## src/rtl/dq_pi_ctrl_if.sv

```systemverilog
// Handshake and data bundle between the Park stage, the dq PI controller and the inverse-Park stage.
// The master side drives currents, setpoints, gains and strobes; the slave side returns the voltage commands.
interface dq_pi_ctrl_if #(
    parameter int D_WIDTH = 18
);
    logic signed [D_WIDTH-1:0] d_meas;
    logic signed [D_WIDTH-1:0] q_meas;
    logic signed [D_WIDTH-1:0] d_ref;
    logic signed [D_WIDTH-1:0] q_ref;
    logic signed [D_WIDTH-1:0] kp;
    logic signed [D_WIDTH-1:0] ki;
    logic                      start;
    logic                      clear_int;
    logic signed [D_WIDTH-1:0] vd;
    logic signed [D_WIDTH-1:0] vq;
    logic                      busy;
    logic                      done;

    modport master (
        output d_meas, q_meas, d_ref, q_ref, kp, ki, start, clear_int,
        input  vd, vq, busy, done
    );

    modport slave (
        input  d_meas, q_meas, d_ref, q_ref, kp, ki, start, clear_int,
        output vd, vq, busy, done
    );
endinterface

```

## src/rtl/dq_pi_ctrl.sv

```systemverilog
// Dual-axis PI current controller: one shared signed multiplier sequenced through ERR, D_P, D_I, Q_P, Q_I, OUT.
// Define DQ_PI_COND_INT_EN to enable conditional-integration anti-windup.
module dq_pi_ctrl #(
    parameter int D_WIDTH = 18,
    parameter int Q_BITS  = 15,
    parameter int OUT_LIM = 32767,
    parameter int INT_LIM = 32767
) (
    input logic         clk,
    input logic         rstb,
    dq_pi_ctrl_if.slave bus
);
    localparam int PW = 2 * D_WIDTH;

    localparam logic [2:0] S_IDLE = 3'd0;
    localparam logic [2:0] S_ERR  = 3'd1;
    localparam logic [2:0] S_DP   = 3'd2;
    localparam logic [2:0] S_DI   = 3'd3;
    localparam logic [2:0] S_QP   = 3'd4;
    localparam logic [2:0] S_QI   = 3'd5;
    localparam logic [2:0] S_OUT  = 3'd6;

    localparam logic signed [D_WIDTH:0] E_MAX = {2'b00, {(D_WIDTH-1){1'b1}}};
    localparam logic signed [D_WIDTH:0] E_MIN = {2'b11, {(D_WIDTH-1){1'b0}}};
    localparam logic signed [PW-1:0]    OUT_POS = PW'(OUT_LIM);
    localparam logic signed [PW-1:0]    OUT_NEG = -OUT_POS;
    localparam logic signed [PW-1:0]    INT_POS = PW'(INT_LIM);

    function automatic logic signed [PW-1:0] sx(input logic signed [D_WIDTH-1:0] x);
        return {{(PW-D_WIDTH){x[D_WIDTH-1]}}, x};
    endfunction

    // Error is formed one bit wider so that ref - meas can never wrap before saturation.
    function automatic logic signed [D_WIDTH-1:0] sat_err(input logic signed [D_WIDTH-1:0] r,
                                                          input logic signed [D_WIDTH-1:0] m);
        logic signed [D_WIDTH:0] diff;
        diff = {r[D_WIDTH-1], r} - {m[D_WIDTH-1], m};
        if (diff > E_MAX)
            diff = E_MAX;
        else if (diff < E_MIN)
            diff = E_MIN;
        return D_WIDTH'(diff);
    endfunction

    function automatic logic signed [D_WIDTH-1:0] clamp(input logic signed [PW-1:0] x,
                                                        input logic signed [PW-1:0] lim);
        logic signed [PW-1:0] y;
        if (x > lim)
            y = lim;
        else if (x < -lim)
            y = -lim;
        else
            y = x;
        return D_WIDTH'(y);
    endfunction

    logic [2:0]                state;
    logic                      done_r;
    logic signed [D_WIDTH-1:0] vd_r, vq_r;
    logic signed [D_WIDTH-1:0] int_d, int_q;

    logic signed [D_WIDTH-1:0] d_meas_r, q_meas_r, d_ref_r, q_ref_r, kp_r, ki_r;
    logic signed [D_WIDTH-1:0] e_d, e_q;
    logic signed [PW-1:0]      p_d, p_q;

    logic signed [D_WIDTH-1:0] mul_a, mul_b;
    logic signed [PW-1:0]      product, scaled;
    logic signed [D_WIDTH-1:0] int_old, int_new, int_next;
    logic signed [PW-1:0]      int_sum;
    logic                      hold;

    // The single multiplier sees kp or ki against the error of the axis being processed.
    always_comb begin
        mul_a = kp_r;
        mul_b = e_d;
        case (state)
            S_DP:    begin mul_a = kp_r; mul_b = e_d; end
            S_DI:    begin mul_a = ki_r; mul_b = e_d; end
            S_QP:    begin mul_a = kp_r; mul_b = e_q; end
            S_QI:    begin mul_a = ki_r; mul_b = e_q; end
            default: begin mul_a = kp_r; mul_b = e_d; end
        endcase
    end

    assign product = sx(mul_a) * sx(mul_b);
    assign scaled  = product >>> Q_BITS;

    assign int_old = (state == S_QI) ? int_q : int_d;
    assign int_sum = sx(int_old) + scaled;
    assign int_new = clamp(int_sum, INT_POS);

`ifdef DQ_PI_COND_INT_EN
    logic signed [PW-1:0]      p_cur, u_raw;
    logic signed [D_WIDTH-1:0] e_cur;

    assign p_cur = (state == S_QI) ? p_q : p_d;
    assign e_cur = (state == S_QI) ? e_q : e_d;
    assign u_raw = p_cur + sx(int_old);
    // Stop integrating only when the output is saturated and the error would push it further out.
    assign hold  = ((u_raw > OUT_POS) && !e_cur[D_WIDTH-1] && (e_cur != '0)) ||
                   ((u_raw < OUT_NEG) &&  e_cur[D_WIDTH-1]);
`else
    assign hold  = 1'b0;
`endif

    assign int_next = hold ? int_old : int_new;

    // NOTE: sequential state uses non-blocking assignments so every register samples pre-edge values.
    always_ff @(posedge clk) begin
        if (rstb) begin
            state  <= S_IDLE;
            done_r <= 1'b0;
            vd_r   <= '0;
            vq_r   <= '0;
            int_d  <= '0;
            int_q  <= '0;
        end else begin
            done_r <= 1'b0;
            case (state)
                S_IDLE: begin
                    if (bus.clear_int) begin
                        int_d <= '0;
                        int_q <= '0;
                    end
                    if (bus.start)
                        state <= S_ERR;
                end
                S_ERR: state <= S_DP;
                S_DP:  state <= S_DI;
                S_DI: begin
                    int_d <= int_next;
                    state <= S_QP;
                end
                S_QP:  state <= S_QI;
                S_QI: begin
                    int_q <= int_next;
                    state <= S_OUT;
                end
                S_OUT: begin
                    vd_r   <= clamp(p_d + sx(int_d), OUT_POS);
                    vq_r   <= clamp(p_q + sx(int_q), OUT_POS);
                    done_r <= 1'b1;
                    state  <= S_IDLE;
                end
                default: state <= S_IDLE;
            endcase
        end
    end

    // NOTE: pure datapath registers carry no reset; they are always written before being consumed.
    always_ff @(posedge clk) begin
        case (state)
            S_IDLE: begin
                if (bus.start) begin
                    d_meas_r <= bus.d_meas;
                    q_meas_r <= bus.q_meas;
                    d_ref_r  <= bus.d_ref;
                    q_ref_r  <= bus.q_ref;
                    kp_r     <= bus.kp;
                    ki_r     <= bus.ki;
                end
            end
            S_ERR: begin
                e_d <= sat_err(d_ref_r, d_meas_r);
                e_q <= sat_err(q_ref_r, q_meas_r);
            end
            S_DP: p_d <= scaled;
            S_QP: p_q <= scaled;
            default: ;
        endcase
    end

    assign bus.vd   = vd_r;
    assign bus.vq   = vq_r;
    assign bus.done = done_r;
    assign bus.busy = (state != S_IDLE);
endmodule

```

## src/flat_wrapper.sv

```systemverilog
// flat-port wrapper written by rule: the top's interface ports become plain ports
module dq_pi_ctrl_flat 
#(
    parameter int D_WIDTH = 18,
    parameter int Q_BITS  = 15,
    parameter int OUT_LIM = 32767,
    parameter int INT_LIM = 32767
)
  (clk, rstb, bus_d_meas, bus_q_meas, bus_d_ref, bus_q_ref, bus_kp, bus_ki, bus_start, bus_clear_int, bus_vd, bus_vq, bus_busy, bus_done);
  dq_pi_ctrl_if #(.D_WIDTH(D_WIDTH)) bus_i ();
  input logic clk;
  input logic rstb;
  input wire logic [$bits(bus_i.d_meas)-1:0] bus_d_meas;
  input wire logic [$bits(bus_i.q_meas)-1:0] bus_q_meas;
  input wire logic [$bits(bus_i.d_ref)-1:0] bus_d_ref;
  input wire logic [$bits(bus_i.q_ref)-1:0] bus_q_ref;
  input wire logic [$bits(bus_i.kp)-1:0] bus_kp;
  input wire logic [$bits(bus_i.ki)-1:0] bus_ki;
  input wire logic [$bits(bus_i.start)-1:0] bus_start;
  input wire logic [$bits(bus_i.clear_int)-1:0] bus_clear_int;
  output wire logic [$bits(bus_i.vd)-1:0] bus_vd;
  output wire logic [$bits(bus_i.vq)-1:0] bus_vq;
  output wire logic [$bits(bus_i.busy)-1:0] bus_busy;
  output wire logic [$bits(bus_i.done)-1:0] bus_done;
  assign bus_i.d_meas = bus_d_meas;
  assign bus_i.q_meas = bus_q_meas;
  assign bus_i.d_ref = bus_d_ref;
  assign bus_i.q_ref = bus_q_ref;
  assign bus_i.kp = bus_kp;
  assign bus_i.ki = bus_ki;
  assign bus_i.start = bus_start;
  assign bus_i.clear_int = bus_clear_int;
  assign bus_vd = bus_i.vd;
  assign bus_vq = bus_i.vq;
  assign bus_busy = bus_i.busy;
  assign bus_done = bus_i.done;
  dq_pi_ctrl #(.D_WIDTH(D_WIDTH), .Q_BITS(Q_BITS), .OUT_LIM(OUT_LIM), .INT_LIM(INT_LIM)) u_core (.clk(clk), .rstb(rstb), .bus(bus_i));
endmodule
```

## config.mk

```make
export PLATFORM = ihp-sg13g2
export DESIGN_NAME = dq_pi_ctrl_flat
export DESIGN_NICKNAME = d
export VERILOG_FILES = /design/src/rtl/dq_pi_ctrl_if.sv /design/src/rtl/dq_pi_ctrl.sv /design/src/flat_wrapper.sv
export SDC_FILE = /design/constraint.sdc
export NUM_CORES = 1
export LEC_CHECK = 0
export BUFFER_PORTS_ARGS = -buffer_cell sg13g2_buf_2
export CAP_MARGIN = 20
export CORE_UTILIZATION = 55
export DETAILED_ROUTE_END_ITERATION = 16
export GPL_TIMING_DRIVEN = 0
export PLACE_DENSITY = 0.72
export RECOVER_POWER = 50
export SLEW_MARGIN = 40
export SYNTH_ARGS = -nofsm -noshare
export SYNTH_HDL_FRONTEND = slang
export SYNTH_SLANG_ARGS = --single-unit
```

## constraint.sdc

```tcl
create_clock -name clk -period 8.3 [get_ports clk]
set_clock_uncertainty 0.1 [all_clocks]
set_input_delay 0.83 -clock clk [delete_from_list [all_inputs] [get_ports clk]]
set_output_delay 0.83 -clock clk [all_outputs]
set_load 0.1 [all_outputs]
```

* After elaboration in Yosys (flattened, before gate mapping)
Cells that the tools add are included.
Widths: inputs -> output; s select.
** Storage, ports and cells
- Bits in registers :: 262
- Bits in latches :: 0
- RAM bits :: 0
- ROM bits :: 0
- Bits of input ports :: 112
- Output and inout bits :: 38
- Word-level logic and storage cells :: 66
- Memories :: 0
** Cells by class
- Add/subtract/negate cells :: 5
- Multiply operators :: 1
- Divide/modulo/power cells :: 0
- Order comparisons :: 10
- Equality and inequality tests :: 8
- Shifts and indexed selects :: 0
- Mux-type cells :: 17
- Bitwise operators :: 0
- Reduce and logical (&&, ||, !) cells :: 9
** Operator list (number)
- $mux 18 :: 12
- $pmux 18 s2 :: 2
- $gt 22x16->1 const B :: 3
- $lt 22x16->1 const B :: 3
- $add 21x18->22 :: 2
- $gt 19x18->1 const B :: 2
- $lt 19x18->1 const B :: 2
- $sub 18x18->19 :: 2
- $mul 18x18->36 :: 1
- $add 18x21->22 :: 1
- $pmux 3 s6 :: 1
- $eq 3x3->1 const B :: 3
- $eq 3x2->1 const B :: 2
- $reduce_and 2->1 :: 3
- $ne 2x2->1 const B :: 2
- $reduce_bool 2->1 :: 2
- $reduce_or 2->1 :: 2
- $eq 3x1->1 const B :: 1
- $logic_not 3->1 :: 1
- $mux 3 :: 1
- $reduce_bool 3->1 :: 1
- $mux 1 :: 1

* Logic depth before layout (Yosys ltp)
Gate-level depths: netlist of run 1.
- Depth after elaboration :: 9
- Gate-level depth with buffers :: 56
- Depth with buffers taken out :: 36

* Least setup slack after synthesis of run 1
OpenSTA, ideal clock, no wires.
- Path type :: flip-flop to flip-flop
- Start :: register u_core.state[2]
- End :: register u_core.int_d[10]
- Library setup time :: 0.119 ns
- Arrival :: 5.598 ns
- Required time :: 8.081 ns
- Setup slack :: 2.483 ns
- Cell stages (with the launch flop) :: 52
- Buffers on the path :: 15
- Period minus slack after synthesis :: 5.817 ns
- Cell sequence :: dfrbpq_1 -> buf_8 -> nor2b_1 -> buf_8 -> buf_16 -> mux2_1 -> buf_2 -> or4_1 -> a22oi_1 -> buf_1 -> xor2_1 -> xor2_1 -> xnor2_1 -> buf_2 -> or2_1 -> buf_1 -> and2_1 -> buf_1 -> [16 not listed] -> buf_4 -> o21ai_1 -> nand4_1 -> a22oi_1 -> o21ai_1 -> buf_4 -> a22oi_1 -> o21ai_1 -> buf_4 -> a221oi_1 -> o21ai_1 -> or2_1 -> a221oi_1 -> or3_1 -> buf_8 -> buf_16 -> a221oi_1 -> a21o_1
** On the way
- Word-level cells in the longest chain between the ends :: 9
- Elaborated cells between the ends (all ways) :: 19
- Classes of those cells :: add/sub: 1; mul: 1; order compare: 2; eq/ne: 4; mux: 6; reduce/logical: 5
** RTL lines
- from (decl) :: RTL line dq_pi_ctrl.sv:57 : logic [2:0] state;
- from (signal assigned) :: RTL line dq_pi_ctrl.sv:111 : state <= S_IDLE;
- from (signal assigned) :: RTL line dq_pi_ctrl.sv:126 : state <= S_ERR;
- from (signal assigned) :: RTL line dq_pi_ctrl.sv:128 : S_ERR: state <= S_DP;
- $eq 3x2->1, or another cell as far along :: RTL line dq_pi_ctrl.sv:76, dq_pi_ctrl.sv:119
- $reduce_or 2->1 (no source line)
- $mux 18 :: RTL line dq_pi_ctrl.sv:76 : case (state)
- $mul 18x18->36 :: RTL line dq_pi_ctrl.sv:85 : assign product = sx(mul_a) * sx(mul_b);
- $add 18x21->22 :: RTL line dq_pi_ctrl.sv:89 : assign int_sum = sx(int_old) + scaled;
- $lt 22x16->1 :: RTL line dq_pi_ctrl.sv:50 : else if (x < -lim)
- $mux 18 :: RTL line dq_pi_ctrl.sv:50
- $mux 18 :: RTL line dq_pi_ctrl.sv:48 : if (x > lim)
- $pmux 18 s2 :: RTL line dq_pi_ctrl.sv:119 : case (state)
- to (signal assigned) :: RTL line dq_pi_ctrl.sv:131 : int_d <= int_next;
- to (decl) :: RTL line dq_pi_ctrl.sv:60 : logic signed [D_WIDTH-1:0] int_d, int_q;
Several ways; a longest one is shown, not always the timed one.
A chain may end at the register's enable or synchronous reset.

* Worst setup path in the final report of run 1
- Start :: register u_core.state[0]
- End :: register u_core.int_d[12]
Same word-level chain as after synthesis.

==> implementation parameters, run 1 <==
Parameter                              Value

GRT
  First-pass GRT wire length ... 223 mm
  Vias in the first global route ... 32600
  Gr usage total ... 0.144
  Maximum number of pins on one net before global-route repair ... 11
  Initial antenna violation count ... 0
  Global route overflow ... 0

Routing
  Metal2 Wirelength ... just under 70 mm
  DRC marker count from the first detailed-route iteration ... ~2800
  Post-detailed-route count of antenna-violating nets ... 0
  DR vias ... 34500
  Wirelength per Cell ... about 28 um
  Number of DRC violations after detailed routing ... 0
  Wire length on Metal3 ... 62.9 mm
  Wire length reported by the detailed router ... approximately 150 mm
  Vias per cell ... between 6 and 7
  Routed wire length on Metal4 ... approximately 20 mm
  Pre-antenna DRT Iters ... 5

Clock network
  TritonCTS clock tree ... done
  Skew-Pair Late Insertion Delay ... ~0.29 ns
  Number of sinks on the clock net ... ~250
  Worst-case clock buffer depth ... 3
  Post-CTS Hold Fix Bufs ... 0
  Clock slew seen by the registers of the worst setup and hold paths ... about 0.02 ns
  Number of buffers inserted during clock tree synthesis ... 41
  Cell at the root of the clock tree ... buf_16
  Level count of the clock H-tree ... 3

Synthesis
  Share of the synthesized area in the top cell type ... 0.209
  Top post-synthesis cells by area ... dfrbpq_1, xnor2_1, o21ai_1, nand2_1, a21oi_1
  Cell accounting for the most synthesized area ... dfrbpq_1
  Library cells used by synthesis ... 38
  Synth Instances ... roughly 4800
  Register area share after synthesis ... 0.209
  YS warnings ... 1
  Most used flip-flop cell after synthesis ... dfrbpq_1
  Combined area of all synthesized cells ... about 60000 um^2
  Most frequent cell after synthesis ... xnor2_1
  Synthesized area per cell ... between 10 and 15 um^2
  Synth top cells by count ... xnor2_1, nand2_1, o21ai_1
  Total of flip-flops plus latches after synthesis ... 254

Placed design
  I/O Buffers ... between 100 and 150
  Placement-stage cell area ... 63800 um^2
  Weighted congestion reported at the end of routability-driven placement ... a little over 0.6
  DP HPWL ... between 100 and 150 mm

Run
  Max-capacitance violation count ... 0

STA
  Number of max-fanout violations in the final report ... 0
  Final clock period utilization by the worst path ... 0.946
  Max Clock Freq ... about 130 MHz
  Number of slew-limit violations in the final report ... 0
  Relative slew margins ... 0.804
  Setup_tns ... 0 ns
  Final count of hold timing violations ... 0
  Final number of setup-violating endpoints ... 0
  Unrepaired setup endpoints after global routing ... false
  Worst Tran Pin Value ... 0.492 ns
  Minimum clock period after layout ... 7.85 ns

Floorplanning
  Horizontal extent of the die ... 364 um
  Tap cell instance count ... 0
  Starting density of the core ... 0.558
  Die Span Y ... between 300 and 400 um
  Die area ... roughly 130000 um^2
  Core area ... roughly 110000 um^2
  Core Rows ... 86
  Boundary pin count ... 150

Finish
  Post-route standard cell area excluding fillers ... 66000 um^2
  Synth-to-Final Area Change ... 11.0%
  N_diodes ... 0
  Share of final-layout standard cells stronger than drive strength 1 ... 0.0770
  Number of nets at the end of the flow ... ~5600

Worst setup path
  WP data arrival ... 7.91 ns
  Depth of the worst register-to-register path ... 56
  Critical-path maximum fanout ... 8
  Setup slack, reg-to-reg ... between 0.4 and 0.5 ns
  Setup crit end kind ... register
  Startpoint of the lowest-slack register-to-register path ... u_core.state[0]
  Endpoint of the most critical register-to-register path ... u_core.int_d[12]
  Setup crit start kind ... register
  Kind of critical path ... register to register
  Critical Path Slowest Stage Cell ... dfrbpq_1
  Critical path's largest stage delay ... about 0.25 ns
  Required @ worst endpoint ... between 8 and 9 ns
  CP dominant cell by count ... o21ai_1

Hold path
  Worst Hold End ... u_core.bus.vd[8]
  Cell count of the worst hold path ... 2
  Hold/Removal Path Class ... register to register
  Hold Path Origin ... u_core.bus.vd[8]

Run status
  Result of the run ... finished clean
## cell families (layout without fill, tap and decap cells)
logic type / count (synthesis) / count (layout) / synth area share
AO/OA/AOI/OAI: 1208 / 1208 / 0.206
XOR/XNOR: 770 / 770 / 0.188
buffers and inverters: 740 / 1131 / 0.105
flip-flops: 254 / 254 / 0.209
multiplexers: 180 / 180 / 0.0549
other: 1 / 254 / 0.000122
AND/OR/NAND/NOR: 1645 / 1645 / 0.237
## through the flow
step	hold slack (ns)	instances	utilization	worst slack, ns
2_1_floorplan	0.171	5051	-	2.48
3_3_place_gp	0.172	5199	0.587	0.945
3_5_place_dp	0.181	5357	0.598	-0.341
4_1_cts	0.189	5405	0.616	0.00437
5_1_grt	0.205	5442	0.619	0.00786
6_report	0.183	5442	0.619	0.447
## state kept, by name, summed over array words and instances, names as in the netlist, 3 cells and up
signal           cells
u_core.bus.vd       16
u_core.bus.vq       16
u_core.d_meas_r     18
u_core.d_ref_r      18
u_core.e_d          18
u_core.e_q          18
u_core.int_d        16
u_core.int_q        16
u_core.ki_r         18
u_core.kp_r         18
u_core.p_d          21
u_core.p_q          21
u_core.q_meas_r     18
u_core.q_ref_r      18
u_core.state         3
## final cells by class
type	instances	area [um^2]
fill	5975	40700
sequential	254	12400
multi-input combinational	3803	40800
tie	254	1840
clock inverter	1	7.26
timing repair buffer	349	2790
buffer	585	5420
clock buffer	41	1860
inverter	155	847
## placed cells by master, fill, tap and decap left out, types with 51 or more instances in the layout
cell	synthesis	layout
buf_1	404	612
xnor2_1	558	558
nand2_1	535	534
o21ai_1	449	449
a21oi_1	414	413
nor2_1	334	333
dfrbpq_1	254	254
tiehi	1	254
buf_2	100	241
xor2_1	212	212
mux2_1	180	180
a21o_1	162	162
inv_1	153	153
nand3_1	133	133
nor3_1	106	104
and2_1	97	97
nand2b_1	90	90
a221oi_1	86	86
a22oi_1	82	82
or2_1	74	74
nand4_1	68	68
nor2b_1	58	58
buf_4	51	51
## metal layers
layer,up-vias,part of all wire,global-route usage
Metal1,17300,-,-
Metal2,15300,0.45,0.334
Metal3,1747,0.41,0.222
Metal4,150,0.13,0.0348
Metal5,-,0.0083,0.00101
## how the worst max path moves through the flow
stage | from | endpoint | depth (start not counted)
floorplan | u_core.state[2] | u_core.int_d[10] | 51
global placement | u_core.state[2] | u_core.int_d[12] | 48
detailed placement | u_core.state[2] | u_core.int_d[12] | 55
CTS | u_core.state[2] | u_core.int_d[12] | 59
global route | u_core.state[2] | u_core.int_d[12] | 57
finish | u_core.state[0] | u_core.int_d[12] | 56
## critical path, delay by kind of cell (launching register included)
| kind | cells | cell delay (ns) |
|---|---|---|
| AOI/OAI and AO/OA | 18 | 2.09 |
| buffers and inverters | 22 | 3.07 |
| and+or+nand+nor | 7 | 0.88 |
| xor gates and xnor gates | 9 | 1.35 |
| DFF | 1 | 0.25 |
## repair_timing
| item | 4_1_cts | 5_1_grt |
|---|---|---|
| resized for setup | 2 | 24 |
| cloned | 0 | 0 |
| pin swaps | 4 | 27 |
| setup buffers | 6 | 36 |
| setup endpoints to repair | 25 | 32 |
Power of run 1 is not shown: default switching activity piles up to over one toggle a cycle in this logic, so the estimate is an artifact.
==> run 2: changes to the inputs <==
- CELL_PAD_IN_SITES_DETAIL_PLACEMENT: unset -> 0
- CELL_PAD_IN_SITES_GLOBAL_PLACEMENT: unset -> 1
- CORE_UTILIZATION: 55 -> 50
- PLACE_DENSITY: 0.72 -> unset
- PLACE_DENSITY_LB_ADDON: unset -> 0.1
==> implementation parameters, run 2 (synthesis results as in run 1) <==
Parameter                              Value

Floorplanning
  Core area ... 117000 um^2 (+9.9%)
  Boundary pin count ... 150 (unchanged)
  Horizontal extent of the die ... 380 um (+4.4%)
  Starting density of the core ... 0.508 (-0.0500)
  Core Rows ... 90 (+4.7%)
  Tap cell instance count ... 0 (unchanged)
  Die area ... 144000 um^2 (+9.0%)
  Die Span Y ... 380 um (+4.4%)

Finish
  Commonest non-fill, non-tap cell in the layout ... buf_1
  Synth-to-Final Area Change ... 11.7%
  N_diodes ... 0 (unchanged)
  Top flop regs ... u_core.p_d (21), u_core.p_q (21)
  Number of nets at the end of the flow ... 5548 (-0.13%)
  Share of final-layout standard cells stronger than drive strength 1 ... 0.0828 (+0.00583)
  Commonest non-fill, non-tap cells in the layout ... buf_1, xnor2_1, nand2_1

Clock network
  Level count of the clock H-tree ... 3 (unchanged)
  Number of sinks on the clock net ... 254 (unchanged)
  Worst-case clock buffer depth ... 3 (unchanged)
  TritonCTS clock tree ... done
  Cell at the root of the clock tree ... buf_16
  Number of buffers inserted during clock tree synthesis ... 42 (+2.4%)
  Skew-Pair Late Insertion Delay ... 0.28 ns (about the same)
  Clock slew seen by the registers of the worst setup and hold paths ... 0.03 ns (about the same)
  Post-CTS Hold Fix Bufs ... 0 (unchanged)

GRT
  Gr usage total ... 0.139 (-0.00540)
  Maximum number of pins on one net before global-route repair ... 11 (unchanged)
  Global route overflow ... 0 (unchanged)
  First-pass GRT wire length ... 230 mm (+3.5%)
  Vias in the first global route ... 32700 (+0.32%)
  Initial antenna violation count ... 0 (unchanged)

STA
  Final count of hold timing violations ... 0 (unchanged)
  Final number of setup-violating endpoints ... 0 (unchanged)
  Minimum clock period after layout ... 7.81 ns (-0.0440 ns)
  Max Clock Freq ... 128 MHz (+0.56%)
  Final clock period utilization by the worst path ... 0.941 (-0.00531)
  Setup_tns ... 0 ns (unchanged)
  Number of max-fanout violations in the final report ... 1 (+1)
  Worst Tran Pin Value ... 0.558 ns (+0.0665 ns)
  Hold slack ... 0.188 ns (+0.00494 ns)
  Unrepaired setup endpoints after global routing ... true
  Number of slew-limit violations in the final report ... 0 (unchanged)
  Relative slew margins ... 0.777 (-0.0265)

Worst setup path
  WP data arrival ... 7.87 ns (-0.04 ns)
  Startpoint of the lowest-slack register-to-register path ... u_core.state[0]
  Critical Path Slowest Stage Cell ... nor4_1
  Critical-path maximum fanout ... 8 (unchanged)
  Required @ worst endpoint ... 8.36 ns (about the same)
  Launch point of the worst path ... u_core.state[0]
  Critical path's largest stage delay ... 0.26 ns (about the same)
  Setup crit end kind ... register
  Setup crit start kind ... register
  Kind of critical path ... register to register
  CP dominant cell by count ... buf_2

Routing
  Post-detailed-route count of antenna-violating nets ... 0 (unchanged)
  DR vias ... 34200 (-0.69%)
  Number of DRC violations after detailed routing ... 0 (unchanged)
  DRC marker count from the first detailed-route iteration ... 2544 (-10%)
  Wire length on Metal3 ... 68.0 mm (+8.1%)
  Wire length reported by the detailed router ... 159 mm (+4.9%)
  Routed wire length on Metal4 ... 17.7 mm (-11%)
  Wirelength per Cell ... 29.3 um (+4.8%)
  Vias per cell ... 6.29 (-0.74%)
  Pre-antenna DRT Iters ... 5 (unchanged)
  Metal2 Wirelength ... 72.6 mm (+7.0%)

Run status
  Result of the run ... finished, violations left
  Violated checks ... max-fanout violations

Placed design
  Weighted congestion reported at the end of routability-driven placement ... 0.566 (-9.1%)
  DP HPWL ... 135 mm (+5.4%)
  I/O Buffers ... 148 (unchanged)

Hold path
  Hold Path Origin ... u_core.bus.vd[8]
  Hold/Removal Path Class ... register to register

Run
  Max-capacitance violation count ... 0 (unchanged)
run 2: cell types whose count changed in the layout (fill, tap and decap cells not counted), moves of 2 or more:
cell     before  now
buf_2       241  256
buf_1       612  586
inv_1       153  155
a21oi_2      16   18
a21oi_1     413  411
nor2_1      333  331
buf_16       47   56
buf_8        24   27
nor2_2        2    4
run 2: through the flow:
step / util / area [um^2] / setup WS [ns] / cells
3_3_place_gp: 0.535 / 62700 / 0.775 / 5199
5_1_grt: 0.567 / 66500 / -0.0100 / 5445
6_report: 0.567 / 66500 / 0.491 / 5445
3_5_place_dp: 0.544 / 63800 / -0.299 / 5357
4_1_cts: 0.564 / 66200 / 0.00233 / 5413
2_1_floorplan: - / 61300 / 2.48 / 5051
run 2: path summary, 6_finish.rpt:
path / end / slack (ns) / depth (start not counted)
min reg2reg: u_core.bus.vd[8] / 0.19 / 2
min: u_core.bus.vd[8] / 0.19 / 2
max: u_core.int_q[12] / 0.49 / 54
max reg2reg: u_core.int_q[12] / 0.49 / 54
run 2: area by class of cell:
type / instances / area, um^2
plain buffers: 585 / 5420
multi-input cells: 3803 / 40800
repair buffers: 341 / 2810
tie cells: 254 / 1840
clock buffers: 50 / 2270
fillers: 6919 / 50800
inverters: 155 / 847
clock inverters: 3 / 18.1
flip-flops and latches: 254 / 12400
run 2: what timing repair did:
| item | CTS | global route |
|---|---|---|
| endpoints found under the setup margin | 27 | 32 |
| setup buffers | 3 | 32 |
| resized for setup | 2 | 42 |
| pin swaps | 3 | 27 |
run 2: critical path, delay by kind of cell (launching register included):
kind	cells	cell delay, ns
AO/OA/AOI/OAI	16	1.96
AND/OR/NAND/NOR	9	1.24
XOR/XNOR	8	1.31
flip-flops	1	0.25
buffers and inverters	21	2.81
run 2: metal layers:
layer   track usage  up-vias  part of all wire
Metal4       0.0244       71              0.11
Metal1            -    17300                 -
Metal3        0.219     1429              0.43
Metal5      0.00185        -            0.0058
Metal2        0.323    15500              0.46
Power of run 2 is left out for the same reason.
==> run 3: changes to the inputs <==
- PLACE_DENSITY: unset -> 0.87
- PLACE_DENSITY_LB_ADDON: 0.1 -> unset
==> implementation parameters, run 3 (synthesis results as in run 1) <==
Parameter                              Value

Routing
  Wire length on Metal3 ... 65.7 mm (-3.4%)
  Metal2 Wirelength ... 71.5 mm (-1.5%)
  Wire length reported by the detailed router ... 156 mm (-2.1%)
  Number of DRC violations after detailed routing ... 0 (unchanged)
  Uppermost routed layer ... Metal5
  Post-detailed-route count of antenna-violating nets ... 0 (unchanged)
  DRC marker count from the first detailed-route iteration ... 2848 (+12%)
  Wirelength per Cell ... 28.5 um (-2.4%)
  Pre-antenna DRT Iters ... 5 (unchanged)
  Vias per cell ... 6.33 (+0.71%)
  Routed wire length on Metal4 ... 17.4 mm (-2.0%)
  DR vias ... 34600 (+1.0%)

Clock network
  Number of buffers inserted during clock tree synthesis ... 42 (unchanged)
  Post-CTS Hold Fix Bufs ... 0 (unchanged)
  Cell at the root of the clock tree ... buf_16
  Number of sinks on the clock net ... 254 (unchanged)
  Level count of the clock H-tree ... 3 (unchanged)
  Clock slew seen by the registers of the worst setup and hold paths ... 0.03 ns (about the same)
  Skew-Pair Late Insertion Delay ... 0.29 ns (about the same)
  TritonCTS clock tree ... done
  Worst-case clock buffer depth ... 3 (unchanged)

STA
  Number of slew-limit violations in the final report ... 0 (unchanged)
  Final number of setup-violating endpoints ... 0 (unchanged)
  Final count of hold timing violations ... 0 (unchanged)
  Worst Tran Pin Value ... 0.597 ns (+0.0383 ns)
  Final clock period utilization by the worst path ... 0.941 (about the same)
  Relative slew margins ... 0.762 (-0.0153)
  Minimum clock period after layout ... 7.81 ns (+0.00407 ns)
  Max Clock Freq ... 128 MHz (about the same)
  Number of max-fanout violations in the final report ... 0 (-1)

Placed design
  Placement-stage cell area ... 63800 um^2 (unchanged)
  Inst Count DP ... 5357 (unchanged)
  Weighted congestion reported at the end of routability-driven placement ... 0.568 (+0.32%)
  I/O Buffers ... 148 (unchanged)
  DP HPWL ... 132 mm (-2.4%)

Floorplanning
  Die area ... 144000 um^2 (unchanged)
  Starting density of the core ... 0.508 (unchanged)
  Core Rows ... 90 (unchanged)
  Die Span Y ... 380 um (unchanged)
  Horizontal extent of the die ... 380 um (unchanged)
  Tap cell instance count ... 0 (unchanged)
  Core area ... 117000 um^2 (unchanged)
  Boundary pin count ... 150 (unchanged)

Worst setup path
  Setup crit end kind ... register
  Depth of the worst register-to-register path ... 56 (+3.7%)
  Kind of critical path ... register to register
  Critical path's largest stage delay ... 0.27 ns (about the same)
  Startpoint of the lowest-slack register-to-register path ... u_core.state[0]
  WP data arrival ... 7.89 ns (+0.02 ns)
  Endpoint of the most critical register-to-register path ... u_core.int_q[12]
  Setup slack, reg-to-reg ... 0.49 ns (about the same)
  Required @ worst endpoint ... 8.37 ns (about the same)
  Critical-path maximum fanout ... 8 (unchanged)
  Setup crit start kind ... register
  Critical Path Slowest Stage Cell ... dfrbpq_1
  CP dominant cell by count ... buf_1

GRT
  First-pass GRT wire length ... 229 mm (-0.70%)
  Vias in the first global route ... 32600 (-0.089%)
  Maximum number of pins on one net before global-route repair ... 11 (unchanged)
  Initial antenna violation count ... 0 (unchanged)
  Gr usage total ... 0.136 (-0.00285)
  Global route overflow ... 0 (unchanged)

Finish
  Top flop regs ... u_core.p_d (21), u_core.p_q (21)
  Number of inserted filler cells in the final layout ... 6835 (-1.2%)
  Commonest non-fill, non-tap cell in the layout ... buf_1
  Synth-to-Final Area Change ... 11.9%
  N_diodes ... 0 (unchanged)
  Non-filler instance count after layout ... 5462 (+0.31%)
  Share of final-layout standard cells stronger than drive strength 1 ... 0.0817 (-0.00117)
  Commonest non-fill, non-tap cells in the layout ... buf_1, xnor2_1, nand2_1
  Post-route standard cell area excluding fillers ... 66600 um^2 (+0.17%)
  Final cell utilization of the core ... 0.568 (+0.000975)
  Number of nets at the end of the flow ... 5566 (+0.32%)

Hold path
  Worst Hold End ... u_core.bus.vd[8]
  Cell count of the worst hold path ... 2 (unchanged)
  Hold/Removal Path Class ... register to register
  Hold Path Origin ... u_core.bus.vd[8]

Run
  Max-capacitance violation count ... 0 (unchanged)

Run status
  Result of the run ... finished clean
## run 3: cell count changes in the layout (fill, tap and decap cells not counted), sizes merged
cell and change:
buf +18, inv -1
## run 3: final cells by class
cell class | count | area (um^2) | share of cell area
clock buffer | 50 | 2270 | 0.0341
timing repair buffer | 359 | 2910 | 0.0436
sequential | 254 | 12400 | 0.187
multi-input combinational | 3803 | 40900 | 0.614
tie | 254 | 1840 | 0.0277
clock inverter | 2 | 14.5 | 0.000218
buffer | 585 | 5410 | 0.0812
inverter | 155 | 847 | 0.0127
## run 3: repair_timing
item | in CTS | in global routing
resized for setup | 4 | 44
endpoints found under the setup margin | 29 | 32
pin swaps | 3 | 37
setup buffers | 3 | 49
## run 3: stage by stage
| stage | hold WS [ns] | TNS (ns) | setup slack, ns |
|---|---|---|---|
| final | 0.179 | 0 | 0.487 |
| after global routing | 0.195 | -0.00690 | -0.00690 |
| after CTS | 0.184 | 0 | 0.0244 |
| after detailed placement | 0.177 | -4.07 | -0.315 |
| after global placement | 0.171 | 0 | 0.873 |
| after floorplan | 0.171 | 0 | 2.48 |
## run 3: worst max path at each step
stage / to / from
finish: u_core.int_q[12] / u_core.state[0]
floorplan: u_core.int_d[10] / u_core.state[2]
detailed placement: u_core.int_d[12] / u_core.state[2]
CTS: u_core.int_q[4] / u_core.state[2]
global route: u_core.int_q[12] / u_core.state[2]
global placement: u_core.int_d[12] / u_core.state[2]
## run 3: critical path: cells and delay by family, from the launching register on
kind	cells	cell delay, ns
AOI/OAI and AO/OA	20	2.09
xor gates and xnor gates	8	1.16
buffers and inverters	23	3.39
DFF	1	0.27
and+or+nand+nor	5	0.70
## run 3: layer usage
metal,track usage,vias to the layer above
Metal5,0.00140,-
Metal4,0.0199,116
Metal3,0.213,1648
Metal2,0.322,15500
Metal1,-,17300
Power of run 3 is left out for the same reason.
